## src/rtl/rv32i_id_pipe.sv

```systemverilog
// RV32I decode/operand stage between IF and EX.
// Resolves rs1/rs2 through a priority forwarding network, detects load-use
// hazards (one bubble), resolves branches and jumps, squashes a configurable
// number of wrong-path instructions after a redirect, and parks in a sticky
// HALT state on EBREAK/ECALL until reset.
module rv32i_id_pipe #(
    parameter int          XLEN         = 32,
    parameter int          NUM_FWD      = 3,
    parameter int          FLUSH_CYCLES = 1,
    parameter logic [31:0] NOP_IW       = 32'h00000013
) (
    input  logic                    clk,
    input  logic                    reset,
    input  logic [31:0]             iw_in,
    input  logic [31:0]             pc_in,
    input  logic                    valid_in,
    input  logic [XLEN-1:0]         rs1_data_in,
    input  logic [XLEN-1:0]         rs2_data_in,
    input  logic [NUM_FWD-1:0]      df_enable,
    input  logic [5*NUM_FWD-1:0]    df_reg,
    input  logic [XLEN*NUM_FWD-1:0] df_data,
    input  logic                    ex_is_load,
    output logic [4:0]              rs1_reg,
    output logic [4:0]              rs2_reg,
    output logic                    stall_out,
    output logic                    jump_enable,
    output logic [31:0]             jump_addr,
    output logic [31:0]             iw_out,
    output logic [31:0]             pc_out,
    output logic [XLEN-1:0]         rs1_data_out,
    output logic [XLEN-1:0]         rs2_data_out,
    output logic [4:0]              wb_reg,
    output logic                    wb_en_out,
    output logic                    valid_out,
    output logic                    halted
);

    localparam logic [1:0] ST_RUN   = 2'd0;
    localparam logic [1:0] ST_FLUSH = 2'd1;
    localparam logic [1:0] ST_HALT  = 2'd2;

    localparam logic [6:0] OP_LUI    = 7'b0110111;
    localparam logic [6:0] OP_AUIPC  = 7'b0010111;
    localparam logic [6:0] OP_JAL    = 7'b1101111;
    localparam logic [6:0] OP_JALR   = 7'b1100111;
    localparam logic [6:0] OP_BRANCH = 7'b1100011;
    localparam logic [6:0] OP_STORE  = 7'b0100011;
    localparam logic [6:0] OP_OP     = 7'b0110011;
    localparam logic [6:0] OP_FENCE  = 7'b0001111;
    localparam logic [6:0] OP_SYSTEM = 7'b1110011;

    localparam logic [31:0] IW_EBREAK = 32'h00100073;
    localparam logic [31:0] IW_ECALL  = 32'h00000073;

    localparam logic [2:0] FLUSH_INIT = 3'(FLUSH_CYCLES);

    // Branch comparison; signed and unsigned views of the same operands.
    function automatic logic branch_cond(input logic [2:0]             f3,
                                         input logic signed [XLEN-1:0] a,
                                         input logic signed [XLEN-1:0] b);
        logic r;
        case (f3)
            3'b000:  r = (a == b);
            3'b001:  r = (a != b);
            3'b100:  r = (a < b);
            3'b101:  r = (a >= b);
            3'b110:  r = ($unsigned(a) < $unsigned(b));
            3'b111:  r = ($unsigned(a) >= $unsigned(b));
            default: r = 1'b0;
        endcase
        return r;
    endfunction

    logic [1:0]             state;
    logic [2:0]             flush_cnt;

    logic [6:0]             opcode;
    logic [2:0]             funct3;
    logic [4:0]             rd;
    logic signed [XLEN-1:0] rs1_int;
    logic signed [XLEN-1:0] rs2_int;
    logic [31:0]            imm_i;
    logic [31:0]            imm_b;
    logic [31:0]            imm_j;
    logic                   uses_rs1;
    logic                   uses_rs2;
    logic                   hazard;
    logic                   halt_iw;
    logic                   issue;
    logic                   halt_req;
    logic                   taken;
    logic [31:0]            target;
    logic                   dec_wb_en;

    logic [31:0]            iw_p1;
    logic [31:0]            pc_p1;
    logic [XLEN-1:0]        rs1_p1;
    logic [XLEN-1:0]        rs2_p1;
    logic [4:0]             wb_reg_p1;
    logic                   wb_en_p1;
    logic                   vld_p1;
    logic                   halted_p1;

    assign opcode  = iw_in[6:0];
    assign funct3  = iw_in[14:12];
    assign rd      = iw_in[11:7];
    assign rs1_reg = iw_in[19:15];
    assign rs2_reg = iw_in[24:20];

    assign imm_i = {{20{iw_in[31]}}, iw_in[31:20]};
    assign imm_b = {{19{iw_in[31]}}, iw_in[31], iw_in[7], iw_in[30:25], iw_in[11:8], 1'b0};
    assign imm_j = {{11{iw_in[31]}}, iw_in[31], iw_in[19:12], iw_in[20], iw_in[30:21], 1'b0};

    // Operand forwarding: walk from oldest to youngest so the lowest index wins.
    always_comb begin
        rs1_int = rs1_data_in;
        rs2_int = rs2_data_in;
        for (int i = NUM_FWD - 1; i >= 0; i--) begin
            if (df_enable[i] && (df_reg[5*i +: 5] == rs1_reg) && (rs1_reg != 5'd0))
                rs1_int = df_data[XLEN*i +: XLEN];
            if (df_enable[i] && (df_reg[5*i +: 5] == rs2_reg) && (rs2_reg != 5'd0))
                rs2_int = df_data[XLEN*i +: XLEN];
        end
    end

    assign uses_rs1 = !((opcode == OP_LUI) || (opcode == OP_AUIPC) || (opcode == OP_JAL));
    assign uses_rs2 = (opcode == OP_BRANCH) || (opcode == OP_STORE) || (opcode == OP_OP);

    // A load in EX cannot forward yet; hold the consumer for one cycle.
    assign hazard = (state == ST_RUN) && valid_in && ex_is_load && df_enable[0] &&
                    (df_reg[4:0] != 5'd0) &&
                    ((uses_rs1 && (df_reg[4:0] == rs1_reg)) ||
                     (uses_rs2 && (df_reg[4:0] == rs2_reg)));

    assign halt_iw  = (iw_in == IW_EBREAK) || (iw_in == IW_ECALL);
    assign issue    = (state == ST_RUN) && valid_in && !hazard && !halt_iw;
    assign halt_req = (state == ST_RUN) && valid_in && !hazard && halt_iw;

    // Jump/branch resolution; all address arithmetic wraps at 32 bits.
    always_comb begin
        taken  = 1'b0;
        target = pc_in;
        case (opcode)
            OP_JAL: begin
                taken  = 1'b1;
                target = pc_in + imm_j;
            end
            OP_JALR: begin
                taken  = 1'b1;
                target = (rs1_int[31:0] + imm_i) & ~32'd1;
            end
            OP_BRANCH: begin
                taken  = branch_cond(funct3, rs1_int, rs2_int);
                target = pc_in + imm_b;
            end
            default: begin
                taken  = 1'b0;
                target = pc_in;
            end
        endcase
    end

    assign jump_enable = issue && taken;
    assign jump_addr   = jump_enable ? target : pc_in;
    assign stall_out   = hazard || (state == ST_HALT);

    assign dec_wb_en = !((opcode == OP_BRANCH) || (opcode == OP_STORE) ||
                         (opcode == OP_FENCE)  || (opcode == OP_SYSTEM)) && (rd != 5'd0);

    // ID/EX register and stage control (RUN/FLUSH/HALT, squash counter).
    always_ff @(posedge clk) begin
        if (reset) begin
            iw_p1     <= NOP_IW;
            pc_p1     <= 32'd0;
            rs1_p1    <= '0;
            rs2_p1    <= '0;
            wb_reg_p1 <= 5'd0;
            wb_en_p1  <= 1'b0;
            vld_p1    <= 1'b0;
            halted_p1 <= 1'b0;
            state     <= ST_RUN;
            flush_cnt <= 3'd0;
        end else begin
            // ---- ID -> EX boundary ----
            pc_p1     <= pc_in;
            rs1_p1    <= rs1_int;
            rs2_p1    <= rs2_int;
            wb_reg_p1 <= rd;
            iw_p1     <= issue ? iw_in : NOP_IW;
            wb_en_p1  <= issue && dec_wb_en;
            vld_p1    <= issue;
            case (state)
                ST_RUN: begin
                    if (halt_req) begin
                        state     <= ST_HALT;
                        halted_p1 <= 1'b1;
                    end else if (jump_enable) begin
                        state     <= ST_FLUSH;
                        flush_cnt <= FLUSH_INIT;
                    end
                end
                ST_FLUSH: begin
                    flush_cnt <= flush_cnt - 3'd1;
                    if (flush_cnt <= 3'd1)
                        state <= ST_RUN;
                end
                ST_HALT: begin
                    halted_p1 <= 1'b1;
                end
                default: begin
                    state <= ST_RUN;
                end
            endcase
        end
    end

    assign iw_out       = iw_p1;
    assign pc_out       = pc_p1;
    assign rs1_data_out = rs1_p1;
    assign rs2_data_out = rs2_p1;
    assign wb_reg       = wb_reg_p1;
    assign wb_en_out    = wb_en_p1;
    assign valid_out    = vld_p1;
    assign halted       = halted_p1;

endmodule

```

## config.mk

```make
export PLATFORM = ihp-sg13g2
export DESIGN_NAME = rv32i_id_pipe
export DESIGN_NICKNAME = d
export VERILOG_FILES = /design/src/rtl/rv32i_id_pipe.sv
export SDC_FILE = /design/constraint.sdc
export NUM_CORES = 1
export LEC_CHECK = 0
export ABC_AREA = 1
export BUFFER_PORTS_ARGS = -buffer_cell sg13g2_buf_2
export CAP_MARGIN = 20
export CELL_PAD_IN_SITES_DETAIL_PLACEMENT = 1
export CELL_PAD_IN_SITES_GLOBAL_PLACEMENT = 2
export CORE_ASPECT_RATIO = 0.75
export CORE_MARGIN = 24
export CORE_UTILIZATION = 31
export CTS_CLUSTER_SIZE = 5
export DETAILED_ROUTE_END_ITERATION = 10
export GPL_TIMING_DRIVEN = 1
export PLACE_DENSITY = 0.84
export SYNTH_ARGS = -nofsm -noshare
export SYNTH_HDL_FRONTEND = slang
export SYNTH_SLANG_ARGS = --single-unit
```

## constraint.sdc

```tcl
create_clock -name clk -period 6.8 [get_ports clk]
set_input_delay 1.7 -clock clk [delete_from_list [all_inputs] [get_ports clk]]
set_output_delay 1.7 -clock clk [all_outputs]
set_load 0.05 [all_outputs]
```

After elaboration in Yosys (flattened, before gate mapping)
Cells that the tools add are included.
{"block": "totals", "reg_bits": 141, "latchBits": 0, "ramBits": 0, "mem_bits_ro": 0, "input_bits": 246, "mem_count": 0}
{"block": "classes", "add_sub_neg": 4, "n_mul": 0, "n_div": 0, "order_cmp": 5, "eq_ne": 31, "shifts": 0, "n_mux": 19, "bitwise": 2, "reduce_logical": 51}
{"cell": "two-way mux 32 bit", "count": 7}
{"cell": "adder 32 bit", "count": 3}
{"cell": "case mux 32 bit (3 select lines)", "count": 1}
{"cell": "greater-or-equal comparator 32 bit", "count": 2}
{"cell": "< comparator 32 bit", "count": 2}
{"cell": "equality test 32 x 21 -> 1 bit (second input constant)", "count": 1}
{"cell": "equality test 32 bit", "count": 1}
{"cell": "equality test 32 x 7 -> 1 bit (second input constant)", "count": 1}
{"cell": "!= test 32 bit", "count": 1}
{"cell": "equality test 5 bit", "count": 6}
{"cell": "equality test 7 bit (second input constant)", "count": 4}
{"cell": "logical AND 1 bit", "count": 25}
{"cell": "equality test 7 x 6 -> 1 bit (second input constant)", "count": 3}
{"cell": "nonzero test 5 bit", "count": 4}
{"cell": "equality test 3 bit (second input constant)", "count": 4}
{"cell": "logical OR 1 bit", "count": 9}
{"cell": "!= test 2 bit (second input constant)", "count": 4}
{"cell": "equality test 7 x 4 -> 1 bit (second input constant)", "count": 1}
{"cell": "equality test 7 x 5 -> 1 bit (second input constant)", "count": 1}
{"cell": "two-way mux 2 bit", "count": 3}
{"cell": "two-way mux 3 bit", "count": 2}
{"cell": "case mux 1 bit (6 select lines)", "count": 1}
{"cell": "case mux 2 bit (3 select lines)", "count": 1}
{"cell": "case mux 3 bit (2 select lines)", "count": 1}
{"cell": "16 further kinds", "count": 24}

Logic depth before layout (Yosys ltp)
Gate-level depths: netlist (run 1).
{"block": "depth", "word_depth": 14, "ltp_mapped": 39, "mapped_depth_nobuf": 38}

Worst setup path before layout (run 1)
OpenSTA, ideal clock, no wires.
{"block": "synth_path", "path_type": "input to output", "from": "input port iw_in[18]", "to": "output port jump_addr[10]", "t_arrival_ps": 4523, "path_slack_ps": 577, "cell_stages": 31, "path_cell_list": "buf_8 xnor2_1 nand2_1 nor2_2 nand2_1 buf_8 buf_8 buf_8 buf_8 buf_2 a21oi_1 o21ai_1 o21ai_1 buf_4 nand2b_1 nand2_1 nor4_1 nand4_1 nor4_1 o21ai_1 nand3_1 nand2_1 a21oi_1 o21ai_1 nand2_1 nand2_1 nand2_1 buf_4 inv_4 buf_8 o21ai_1"}
{"block": "synth_between", "elab_chain_cells": 11, "word_cells_on_any_way": 35, "cone_classes": "1 x add/sub; 4 x order compare; 7 x eq/ne; 7 x mux; 16 x reduce/logical"}
{"element": "start, declared", "line": "14", "text": "input logic [31:0] iw_in,"}
{"element": "equality test 5 bit", "line": "119", "text": "if (df_enable[i] && (df_reg[5*i +: 5] == rs1_reg) && (rs1_reg != 5'd0))"}
{"element": "logical AND 1 bit (2 in series)", "line": "119"}
{"element": "two-way mux 32 bit (3 in series)", "line": "119"}
{"element": "greater-or-equal comparator 32 bit (tied with other cells)", "line": "68", "text": "3'b111: r = ($unsigned(a) >= $unsigned(b));"}
{"element": "case mux 1 bit (6 select lines)", "line": "62", "text": "case (f3)"}
{"element": "case mux 1 bit (2 select lines)", "line": "143", "text": "case (opcode)"}
{"element": "logical AND 1 bit *", "line": "163", "text": "assign jump_enable = issue && taken;"}
{"element": "named net jump_enable", "line": "26", "text": "output logic jump_enable,"}
{"element": "two-way mux 32 bit *", "line": "164", "text": "assign jump_addr = jump_enable ? target : pc_in;"}
{"element": "end, declared", "line": "27", "text": "output logic [31:0] jump_addr,"}
The timed path passes the listed nets; every way through them passes the cells marked *.

Final worst setup path (run 1)
{"block": "layout_path", "from": "input port iw_in[24]", "to": "output port jump_addr[13]"}
{"block": "layout_between", "elab_chain_cells": 11, "word_cells_on_any_way": 36, "cone_classes": "2 x add/sub; 4 x order compare; 7 x eq/ne; 7 x mux; 16 x reduce/logical"}
{"element": "equality test 5 bit", "line": "121", "text": "if (df_enable[i] && (df_reg[5*i +: 5] == rs2_reg) && (rs2_reg != 5'd0))"}
{"element": "logical AND 1 bit (2 in series)", "line": "121"}
{"element": "two-way mux 32 bit (3 in series)", "line": "121"}
{"element": "greater-or-equal comparator 32 bit (tied with other cells)", "line": "68"}
{"element": "case mux 1 bit (6 select lines)", "line": "62"}
{"element": "case mux 1 bit (2 select lines)", "line": "143"}
{"element": "logical AND 1 bit", "line": "163"}
{"element": "two-way mux 32 bit *", "line": "164"}
Every way passes the cells marked *; elsewhere a longest branch is shown, timed or not.

==> flow_summary_export.csv, run 1 <==
group,metric,value,unit
outcome,status,"finished with violations",
outcome,violations,"fanout limit",
setup_path,r2r-end,"flush_cnt[2]",
synthesis,avgSynthCellArea,11.7,µm²
drt,wl_metal2,45500,µm
power,powerDensity,105,nW/µm²
drt,wl_per_cell,31.2,µm
die,taps,0,
synthesis,synth_xor_area_frac,0.0396,
die,coreArea,68000,µm²
setup_path,arrival,5.02,ns
power,ir_drop,2.17,mV
cells_and_area,area_growth_syn_to_layout,45.2,%
cells_and_area,final.fill_count,5214,
global_route,grt_pass1_vias,15300,
setup_path,critPathMaxFanout,8,
cells_and_area,multi_input_area,12300,µm²
placed_design,hpwl,71000,µm
placed_design,routabilityCongestion,0.605,
setup_path,worst-setup-path-type,"in -> out",
sta,setup_viol,0,
die,start_util,0.318,
setup_path,slowest_stage,"o21ai_1",
global_route,grt_pass1_wl,119000,µm
drt,drc,0,
clock_tree,clock-sinks,141,
die,dieArea,97700,µm²
synthesis,synthMuxAreaShare,0,
min_path,min_to,"halted",
global_route,grt_max_degree,17,
sta,worst-slew-pin-transition,0.363,ns
global_route,grt_util_metal4,0.000820,
setup_path,cp-start-kind,"input pin",
global_route,antenna_found_initial,0,
synthesis,ys.flop_type,"dfrbpq_1",
synthesis,syn_area,21600,µm²
clock_tree,cts_root_buffer,"buf_16",
setup_path,rr_startpoint,"state[0]",
clock_tree,cts_made_buffers,49,
drt,wl_metal4,1920,µm
sta,hold-worst-slack,0.308,ns
setup_path,ff2ff_path_depth,13,
global_route,grt_overflow,0,
sta,rsz0062_at_grt,"true",
setup_path,r2r_setup_slack,4.99,ns
synthesis,syn_inst,1846,
setup_path,cp-end-kind,"output port",
power,p_total,3.31,mW
drt,num_vias,14900,
synthesis,synth-warning-count,1,
sta,fin_crit_sh,0.988,
sta,fin_skew,0.0239,ns
die,ios,426,
synthesis,yosys.area_share.simple,0.316,
setup_path,required,5.10,ns
drt,postRouteWirelength,85000,µm
placed_design,numPortBuffers,425,
power,p_leak,2210,nW
synthesis,synth_compound_area_frac,0.199,
drt,routed-wl-metal3,37500,µm
synthesis,synthDistinctLibCells,31,
setup_path,cp_slowest_stage_delay,0.21,ns
drt,dr.pass1.iters,5,
synthesis,yosysSeqAreaShare,0.319,
min_path,worstHoldPathCells,2,
cells_and_area,n_antenna_cell,0,
drt,drt-initial-drc-count,830,
die,die_w,353,µm
min_path,hold_path_class,"reg -> reg",
clock_tree,worstSkewPairLatency,0.30,ns
sta,layout_min_cycle_time,6.72,ns
global_route,grt_use_metal2,0.261,
global_route,track_usage,0.107,
sta,timing_hold_violations_final,0,
setup_path,cp_common_cell,"o21ai_1",
clock_tree,clockBufferDepth,3,
global_route,use_metal3,0.177,
global_route,top_usage_layer,"Metal2",
drt,drtAntennaViolNets,0,
synthesis,ys_seq_elements,141,
sta,fmax,149,MHz
cells_and_area,seqCellArea,6910,µm²
min_path,hp-start,"halted",
drt,viasPerCell,5.46,
sta,drv_fanout,1,
synthesis,synth_comb_area_leader,"simple AND/OR/NAND/NOR gates",
clock_tree,path_clk_slew,0.02,ns
clock_tree,htreeDepth,5,
sta,slew_headroom,0.855,
clock_tree,cts_tree,"done",
job,maxCapViolCount,0,
die,die_h,277,µm
die,num_rows,59,
cells_and_area,layout.nets,2957,
sta,drv_slew,0,
cells_and_area,drive_gt1_frac,0.256,
==> Yosys cell counts, drive strengths merged (18+ instances only) <==
master,instances,share of area
nor2,343,0.12
nand2,247,0.090
a22oi,25,0.013
nor2b,69,0.029
o21ai,200,0.084
dfrbpq,141,0.32
nand3,80,0.034
xnor2,43,0.029
nand2b,46,0.020
and2,18,0.0076
a21oi,224,0.094
buf,128,0.072
inv,209,0.054
==> critical path, delay by kind of cell <==
kind	cells	cell delay [ns]
compound gates	5	0.72
simple gates	16	1.40
buf+inv	10	1.16
==> routing by layer <==
metal | up-vias | share of wire
Metal3 | 281 | 0.44
Metal4 | 8 | 0.023
Metal2 | 6929 | 0.54
Metal5 | - | 0.00072
Metal1 | 7637 | -
==> area by class of cell <==
class	instances	share of cell area
Tie cell	141	0.0326
Clock buffer	49	0.0708
Timing Repair Buffer	802	0.244
Inverter	209	0.0387
Multi-Input combinational cell	1367	0.392
Clock inverter	13	0.00225
Sequential cell	141	0.220
==> power breakdown <==
group / switching, mW / total (mW) / internal [mW]
Sequential: 0.00801 / 1.18 / 1.17
Combinational: 0.429 / 0.673 / 0.244
Clock: 0.404 / 1.45 / 1.05
Total: 0.841 / 3.31 / 2.46
==> layout by cell type, fill, tap and decap left out <==
cell type,synthesis,layout
a21o_1,9,9
a21oi_1,223,210
a21oi_2,1,14
a221oi_1,4,4
a22oi_1,25,25
and2_1,18,17
and2_2,0,1
buf_1,59,288
buf_16,0,51
buf_2,19,433
buf_4,25,35
buf_8,25,44
dfrbpq_1,141,141
inv_1,200,205
inv_2,6,8
inv_4,3,7
inv_8,0,2
nand2_1,206,181
nand2_2,41,66
nand2b_1,45,42
nand2b_2,1,4
nand3_1,80,80
nand3b_1,5,5
nand4_1,11,11
nor2_1,335,320
nor2_2,8,23
nor2b_1,69,67
nor2b_2,0,2
nor3_1,14,9
nor3_2,0,5
nor4_1,10,7
nor4_2,0,3
o21ai_1,200,200
or2_1,3,3
tiehi,1,141
xnor2_1,43,43
xor2_1,16,16
==> cells by family after synthesis <==
kind of cell / Yosys count
AND/OR/NAND/NOR: 846
AO/OA/AOI/OAI: 462
flip-flops: 141
XOR/XNOR: 59
buffers and inverters: 337
other: 1
==> timing repair <==
item | in CTS | in global routing
setup endpoints to repair | 32 | 32
pin swaps | 13 | 78
hold buffers | 0 | 0
setup buffers | 67 | 105
gates resized for setup | 17 | 184
==> through the flow <==
stage           util  setup WS, ns  setup TNS [ns]  std cells  cell area [µm²]
2_1_floorplan      -         0.577               0       1986            22600
3_3_place_gp   0.394       -0.0995          -0.489       2493            26800
3_5_place_dp   0.394        -0.256           -4.63       2494            26800
4_1_cts        0.436      0.000646               0       2623            29700
5_1_grt        0.462        -0.195           -2.61       2722            31400
6_report       0.462        0.0796               0       2722            31400
==> worst max-delay path by stage <==
stage / endpoint / from / depth (start not counted)
2_1_floorplan: jump_addr[10] / iw_in[18] / 31
3_3_place_gp: jump_addr[13] / iw_in[16] / 30
3_5_place_dp: jump_addr[13] / iw_in[21] / 29
4_1_cts: jump_addr[13] / iw_in[22] / 33
5_1_grt: jump_addr[24] / iw_in[16] / 36
6_report: jump_addr[13] / iw_in[24] / 31
(Power assumes the default switching activity.)
==> run 2: changes to the inputs <==
--- a/config.mk
+++ b/config.mk
@@ -11,7 +11,6 @@
 export CELL_PAD_IN_SITES_DETAIL_PLACEMENT = 1
 export CELL_PAD_IN_SITES_GLOBAL_PLACEMENT = 2
 export CORE_ASPECT_RATIO = 0.75
-export CORE_MARGIN = 24
 export CORE_UTILIZATION = 31
 export CTS_CLUSTER_SIZE = 5
 export DETAILED_ROUTE_END_ITERATION = 10
==> constraint.sdc (replaced) <==
create_clock -name clk -period 6.85 [get_ports clk]
set_input_delay 1.7125 -clock clk [delete_from_list [all_inputs] [get_ports clk]]
set_output_delay 1.7125 -clock clk [all_outputs]
set_load 0.05 [all_outputs]
==> run 2 against run 1 <==
  * The flow still finishes with violations (fanout limit)
  * Via count down 4.0%
  * Non-clock buffer count fell by 104
  * Core utilization is 1.2 points lower
  * Worst hold slack lost 0.0076 ns
  * Setup slack better by 0.062 ns
  * Cell area shrank 0.99%
  * Sequential share of layout area up 0.22 points
  * Register-to-register slack got worse by 0.06 ns
  * Largest cell class unchanged
  * Largest power group unchanged
==> flow_summary_export.csv, run 2 (synthesis results as in run 1) <==
group,metric,value,unit
power,ir_drop,8.22,mV
drt,top_layer_used,"Metal4",
sta,drv_fanout,1,
placed_design,pre_cts_ws,-0.372,ns
cells_and_area,n_antenna_cell,0,
sta,rsz0062_at_grt,"true",
cells_and_area,final_cell_count_no_fill,2618,
drt,dr.pass1.iters,5,
cells_and_area,seqCellArea,6910,µm²
global_route,track_usage,0.109,
sta,tns,0,ns
setup_path,critPathTopFamily,"simple AND/OR/NAND/NOR gates",
clock_tree,clock-sinks,141,
placed_design,dpl_cell_area,26600,µm²
die,die_w,340,µm
clock_tree,hold_buffers,0,
sta,timing_hold_violations_final,0,
drt,wl_metal2,41900,µm
die,taps,0,
min_path,hp-start,"halted",
cells_and_area,final.fill_count,5251,
sta,fmax,149,MHz
global_route,antenna_found_initial,0,
drt,num_vias,14300,
setup_path,r2r_setup_slack,4.93,ns
power,powerDensity,105,nW/µm²
die,ios,426,
cells_and_area,multi_input_area,12400,µm²
drt,wl_per_cell,30.0,µm
placed_design,numPortBuffers,425,
clock_tree,worstSkewPairLatency,0.29,ns
global_route,grt_pass1_wl,111000,µm
placed_design,hpwl,65900,µm
min_path,worstHoldPathCells,2,
die,start_util,0.313,
sta,worst-slew-pin-transition,0.335,ns
setup_path,rr_startpoint,"state[0]",
outcome,status,"finished with violations",
drt,drc,0,
drt,routed-wl-metal3,35000,µm
cells_and_area,layout.nets,2853,
setup_path,cp_common_cell,"nand2_2",
cells_and_area,final_cell_mix,"buf_2 (412), nor2_1 (311), a21oi_1 (208), inv_1 (200), o21ai_1 (200)",
cells_and_area,final_common_cell,"buf_2",
min_path,hold_path_class,"reg -> reg",
drt,drt-initial-drc-count,881,
setup_path,required,5.14,ns
sta,fin_skew,0.00377,ns
sta,layout_setup_ws,0.141,ns
sta,setup_viol,0,
min_path,min_to,"halted",
cells_and_area,design_area,31100,µm²
die,coreArea,69000,µm²
cells_and_area,drive_gt1_frac,0.271,
global_route,grt_pass1_vias,14600,
global_route,grt_overflow,0,
clock_tree,path_clk_slew,0.02,ns
outcome,violations,"fanout limit",
sta,layout_min_cycle_time,6.71,ns
setup_path,worst-setup-path-type,"in -> out",
die,num_rows,60,
setup_path,cp_slowest_stage_delay,0.20,ns
setup_path,cp-end-kind,"output port",
drt,wl_metal4,1610,µm
sta,drv_slew,0,
drt,postRouteWirelength,78600,µm
clock_tree,htreeDepth,5,
cells_and_area,final_core_util,0.450,
setup_path,slowest_stage,"nor3_2",
clock_tree,cts_tree,"done",
placed_design,place_inst,2475,
cells_and_area,area_growth_syn_to_layout,43.7,%
setup_path,critPathBufInv,10,
job,maxCapViolCount,0,
global_route,grt_max_degree,17,
clock_tree,cts_made_buffers,49,
power,p_leak,2310,nW
clock_tree,cts_root_buffer,"buf_16",
clock_tree,clockBufferDepth,3,
setup_path,ff2ff_path_depth,12,
setup_path,r2r-end,"iw_out[21]",
setup_path,arrival,5.00,ns
sta,slew_headroom,0.866,
drt,drtAntennaViolNets,0,
die,dieArea,89700,µm²
die,die_h,264,µm
setup_path,critPathMaxFanout,8,
drt,viasPerCell,5.45,
setup_path,cp-start-kind,"input pin",
placed_design,routabilityCongestion,0.586,
sta,fin_crit_sh,0.979,
run 2: cell type report:
type / count / area share
Multi-Input combinational cell: 1367 / 0.398
Clock inverter: 13 / 0.00228
Sequential cell: 141 / 0.222
Clock buffer: 49 / 0.0715
Tie cell: 141 / 0.0329
Inverter: 209 / 0.0402
Timing Repair Buffer: 698 / 0.233
run 2: how the worst max path moves through the flow:
stage | from | to | slack, ns | cells after the start
6_report | iw_in[15] | jump_addr[19] | 0.14 | 34
5_1_grt | iw_in[24] | jump_addr[19] | -0.17 | 36
4_1_cts | iw_in[24] | jump_addr[14] | 0.0002 | 36
2_1_floorplan | iw_in[18] | jump_addr[10] | 0.60 | 31
3_3_place_gp | iw_in[16] | jump_addr[30] | -0.34 | 32
3_5_place_dp | iw_in[18] | jump_addr[31] | -0.37 | 35
run 2: tightest hold or removal path, cell delays in order, from the launching register on:
cell and delay (ns):
dfrbpq_1 0.17, inv_1 0.03, a21oi_1 0.06
run 2: power by group:
| part | switching [mW] | total (mW) | internal [mW] |
|---|---|---|---|
| registers | 0.00964 | 1.17 | 1.16 |
| logic | 0.409 | 0.638 | 0.229 |
| clock network | 0.398 | 1.44 | 1.04 |
| total | 0.816 | 3.25 | 2.43 |
run 2: layer usage:
metal | track usage | up-vias
Metal5 | 0 | -
Metal4 | 0.000959 | 0
Metal3 | 0.180 | 244
Metal2 | 0.263 | 6598
Metal1 | - | 7418
run 2: timing repair:
action                                  in CTS  in global routing
pin swaps                                   11                 75
endpoints found under the setup margin      32                 32
setup buffers                               17                 66
gates resized for setup                     27                215
run 2: through the flow:
step	hold slack [ns]	total power [mW]
global placement	0.289	1.75
floorplan	0.293	1.55
CTS	0.301	3.22
finish	0.301	3.25
detailed placement	0.295	1.76
global route	0.314	3.37
==> run 3: changes to the inputs <==
--- a/config.mk
+++ b/config.mk
@@ -5,17 +5,16 @@
 export SDC_FILE = /design/constraint.sdc
 export NUM_CORES = 1
 export LEC_CHECK = 0
-export ABC_AREA = 1
 export BUFFER_PORTS_ARGS = -buffer_cell sg13g2_buf_2
 export CAP_MARGIN = 20
 export CELL_PAD_IN_SITES_DETAIL_PLACEMENT = 1
 export CELL_PAD_IN_SITES_GLOBAL_PLACEMENT = 2
 export CORE_ASPECT_RATIO = 0.75
-export CORE_UTILIZATION = 31
+export CORE_UTILIZATION = 33
 export CTS_CLUSTER_SIZE = 5
 export DETAILED_ROUTE_END_ITERATION = 10
 export GPL_TIMING_DRIVEN = 1
-export PLACE_DENSITY = 0.84
+export PLACE_DENSITY = 0.83
 export SYNTH_ARGS = -nofsm -noshare
 export SYNTH_HDL_FRONTEND = slang
 export SYNTH_SLANG_ARGS = --single-unit
==> run 3 against run 2 <==
  * The run still ends with fanout limit unresolved
  * Global-route usage up 1.8 points
  * First-iteration DRC count up 40%
  * Critical path depth down 10
  * Die area up 9.8%
  * Synthesized cell count up 10%
  * Cell count up 4.7%
  * Largest cell class unchanged
  * Largest power group unchanged
  * Cell area up 7.5%
  * Sequential share of layout area down 1.5 points
  * Clock-buffer cell count unchanged
  * Via count up 19%
  * Combinational power up 13%
  * Critical endpoint is now jump_addr[28]
==> flow_summary_export.csv, run 3 <==
group,metric,value,unit
die,dieArea,98400,µm²
setup_path,critPathLaunch,"iw_in[19]",
drt,wl_per_cell,36.3,µm
synthesis,synth.top_cell.area_share,0.270,
job,maxCapViolCount,0,
synthesis,avgSynthCellArea,12.6,µm²
die,die_h,276,µm
clock_tree,clock-sinks,141,
synthesis,syn_area,25600,µm²
global_route,antenna_found_initial,0,
sta,slew_headroom,0.731,
cells_and_area,n_antenna_cell,0,
setup_path,r2r_setup_slack,4.37,ns
sta,setup_viol,0,
cells_and_area,final.fill_count,5788,
drt,wl_metal4,3930,µm
setup_path,cp-end-kind,"output port",
cells_and_area,area_growth_syn_to_layout,30.6,%
placed_design,hpwl,83900,µm
clock_tree,clockBufferDepth,3,
placed_design,routabilityCongestion,0.596,
cells_and_area,drive_gt1_frac,0.231,
clock_tree,cts_tree,"done",
setup_path,r2r-end,"flush_cnt[1]",
min_path,min_to,"halted",
die,coreArea,76500,µm²
setup_path,slowest_stage,"a221oi_1",
synthesis,ys.flop_type,"dfrbpq_1",
placed_design,pre_cts_ws,-0.127,ns
sta,layout_min_cycle_time,6.70,ns
die,ios,426,
setup_path,rr_startpoint,"state[0]",
synthesis,synthDistinctLibCells,37,
min_path,hp-start,"halted",
clock_tree,cts_made_buffers,49,
setup_path,cp_common_cell,"buf_2",
sta,drv_fanout,1,
cells_and_area,final_cell_mix,"buf_2 (479), buf_1 (245), nor2_1 (210), inv_1 (164), o21ai_1 (143)",
setup_path,required,5.14,ns
synthesis,ys_seq_elements,141,
synthesis,syn_inst,2034,
synthesis,synth.most_common_cell,"nor2_1",
global_route,grt_max_degree,17,
sta,timing_hold_violations_final,0,
setup_path,crit_chain,"buf_2 > inv_1 > a221oi_1 > buf_4 > buf_1 > nand2_2 > buf_2 > o21ai_1 > o21ai_1 > xnor2_1 > or4_1 > nor4_2 > buf_2 > nand4_1 > nand4_1 > o21ai_1 > a221oi_1 > nand3b_1 > buf_8 > buf_8 > buf_2 > a21o_1 > nand3_1 > buf_8",
clock_tree,worstSkewPairLatency,0.30,ns
power,p_leak,2610,nW
die,die_w,356,µm
synthesis,yosysSeqAreaShare,0.270,
power,powerDensity,99.6,nW/µm²
drt,wl_metal2,48200,µm
setup_path,critPathMaxFanout,8,
sta,fmax,149,MHz
sta,layout_setup_ws,0.149,ns
synthesis,synth-warning-count,1,
sta,hold-worst-slack,0.298,ns
sta,worst-slew-pin-transition,0.673,ns
sta,fin_skew,0.0136,ns
cells_and_area,multi_input_area,15200,µm²
clock_tree,cts_root_buffer,"buf_16",
drt,routed-wl-metal3,46700,µm
cells_and_area,layout.nets,2975,
setup_path,cp-start-kind,"input pin",
power,ir_drop,3.77,mV
drt,drc,0,
clock_tree,htreeDepth,5,
setup_path,cp_slowest_stage_delay,0.24,ns
synthesis,synth.area.top_cells,"dfrbpq_1 (27%), nor2_1 (6.1%), o21ai_1 (5.1%)",
cells_and_area,final_common_cell,"buf_2",
min_path,hold_path_class,"reg -> reg",
power,p_total,3.33,mW
drt,drtAntennaViolNets,0,
drt,dr.pass1.iters,5,
global_route,track_usage,0.127,
global_route,grt_pass1_vias,17300,
outcome,status,"finished with violations",
setup_path,worst-setup-path-type,"in -> out",
setup_path,ff2ff_path_depth,16,
sta,drv_slew,0,
die,num_rows,63,
drt,viasPerCell,6.21,
synthesis,synth_largest_area_cell,"dfrbpq_1",
sta,fin_crit_sh,0.978,
drt,num_vias,17000,
die,start_util,0.334,
global_route,grt_pass1_wl,139000,µm
clock_tree,path_clk_slew,0.02,ns
synthesis,yosys-top-cells-count,"nor2_1 (214), buf_1 (169), inv_1 (151), o21ai_1 (143), dfrbpq_1 (141)",
setup_path,arrival,4.99,ns
die,taps,0,
outcome,violations,"fanout limit",
drt,drt-initial-drc-count,1230,
global_route,grt_overflow,0,
cells_and_area,seqCellArea,6910,µm²
placed_design,numPortBuffers,425,
min_path,worstHoldPathCells,2,
drt,postRouteWirelength,99400,µm
## run 3: changes by cell type in the layout (fill, tap and decap cells not counted), moves of 37 or more
cell	delta
buf_2	+67
a21oi_1	-104
nor3_1	+47
a221oi_1	+70
buf_1	+50
o21ai_1	-57
a21o_1	+78
nor2_1	-101
nand2_1	-55
a22oi_1	+61
nor4_1	+37
nand2_2	-66
and2_1	+67
## run 3: worst max-delay path, delay by kind of cell
| kind | cells | cell delay (ns) |
|---|---|---|
| AO/OA/AOI/OAI | 6 | 0.89 |
| XOR/XNOR | 1 | 0.13 |
| buffers and inverters | 10 | 1.22 |
| AND/OR/NAND/NOR | 7 | 1.02 |
## run 3: kinds of logic after synthesis
kind of cell    synth area share
simple gates               0.286
compound gates             0.215
buf+inv                    0.142
flops                      0.270
xor+xnor                  0.0641
mux                       0.0220
other cells             0.000284
## run 3: repair_timing
item | CTS | global route
resized for setup | 9 | 115
setup endpoints to repair | 30 | 32
setup buffers | 9 | 73
hold buffers | 0 | 0
pin swaps | 8 | 81
## run 3: how the worst max path moves through the flow
stage | to | slack (ns) | cells after the start
finish | jump_addr[28] | 0.15 | 24
global route | jump_addr[29] | -0.08 | 25
CTS | jump_addr[19] | 0.004 | 24
detailed placement | jump_addr[6] | -0.13 | 22
global placement | jump_addr[6] | -0.05 | 21
floorplan | jump_addr[30] | 0.59 | 22
## run 3: cell type report
class                   instances  share of cell area
clock inverters                13             0.00212
multi-input cells            1462               0.454
repair buffers                783               0.215
flip-flops and latches        141               0.207
inverters                     151              0.0246
tie cells                     141              0.0306
clock buffers                  49              0.0665
## run 3: power breakdown
| group | switching (mW) | internal [mW] |
|---|---|---|
| registers | 0.00778 | 1.16 |
| clock network | 0.399 | 1.04 |
| logic | 0.463 | 0.255 |
## run 3: through the flow
stage / instances / setup TNS (ns) / utilization / area (µm²)
3_5_place_dp: 2597 / -1.57 / 0.391 / 29900
2_1_floorplan: 2174 / 0 / - / 26600
4_1_cts: 2668 / 0 / 0.422 / 32300
6_report: 2740 / 0 / 0.437 / 33400
3_3_place_gp: 2597 / -0.282 / 0.391 / 29900
5_1_grt: 2740 / -0.541 / 0.437 / 33400
## run 3: per-layer routing
| layer | vias to the layer above | global-route usage | share of wire |
|---|---|---|---|
| Metal5 | - | 0.00167 | 0.0045 |
| Metal4 | 27 | 0.00365 | 0.040 |
| Metal3 | 612 | 0.219 | 0.47 |
| Metal2 | 8080 | 0.288 | 0.49 |
| Metal1 | 8297 | - | - |
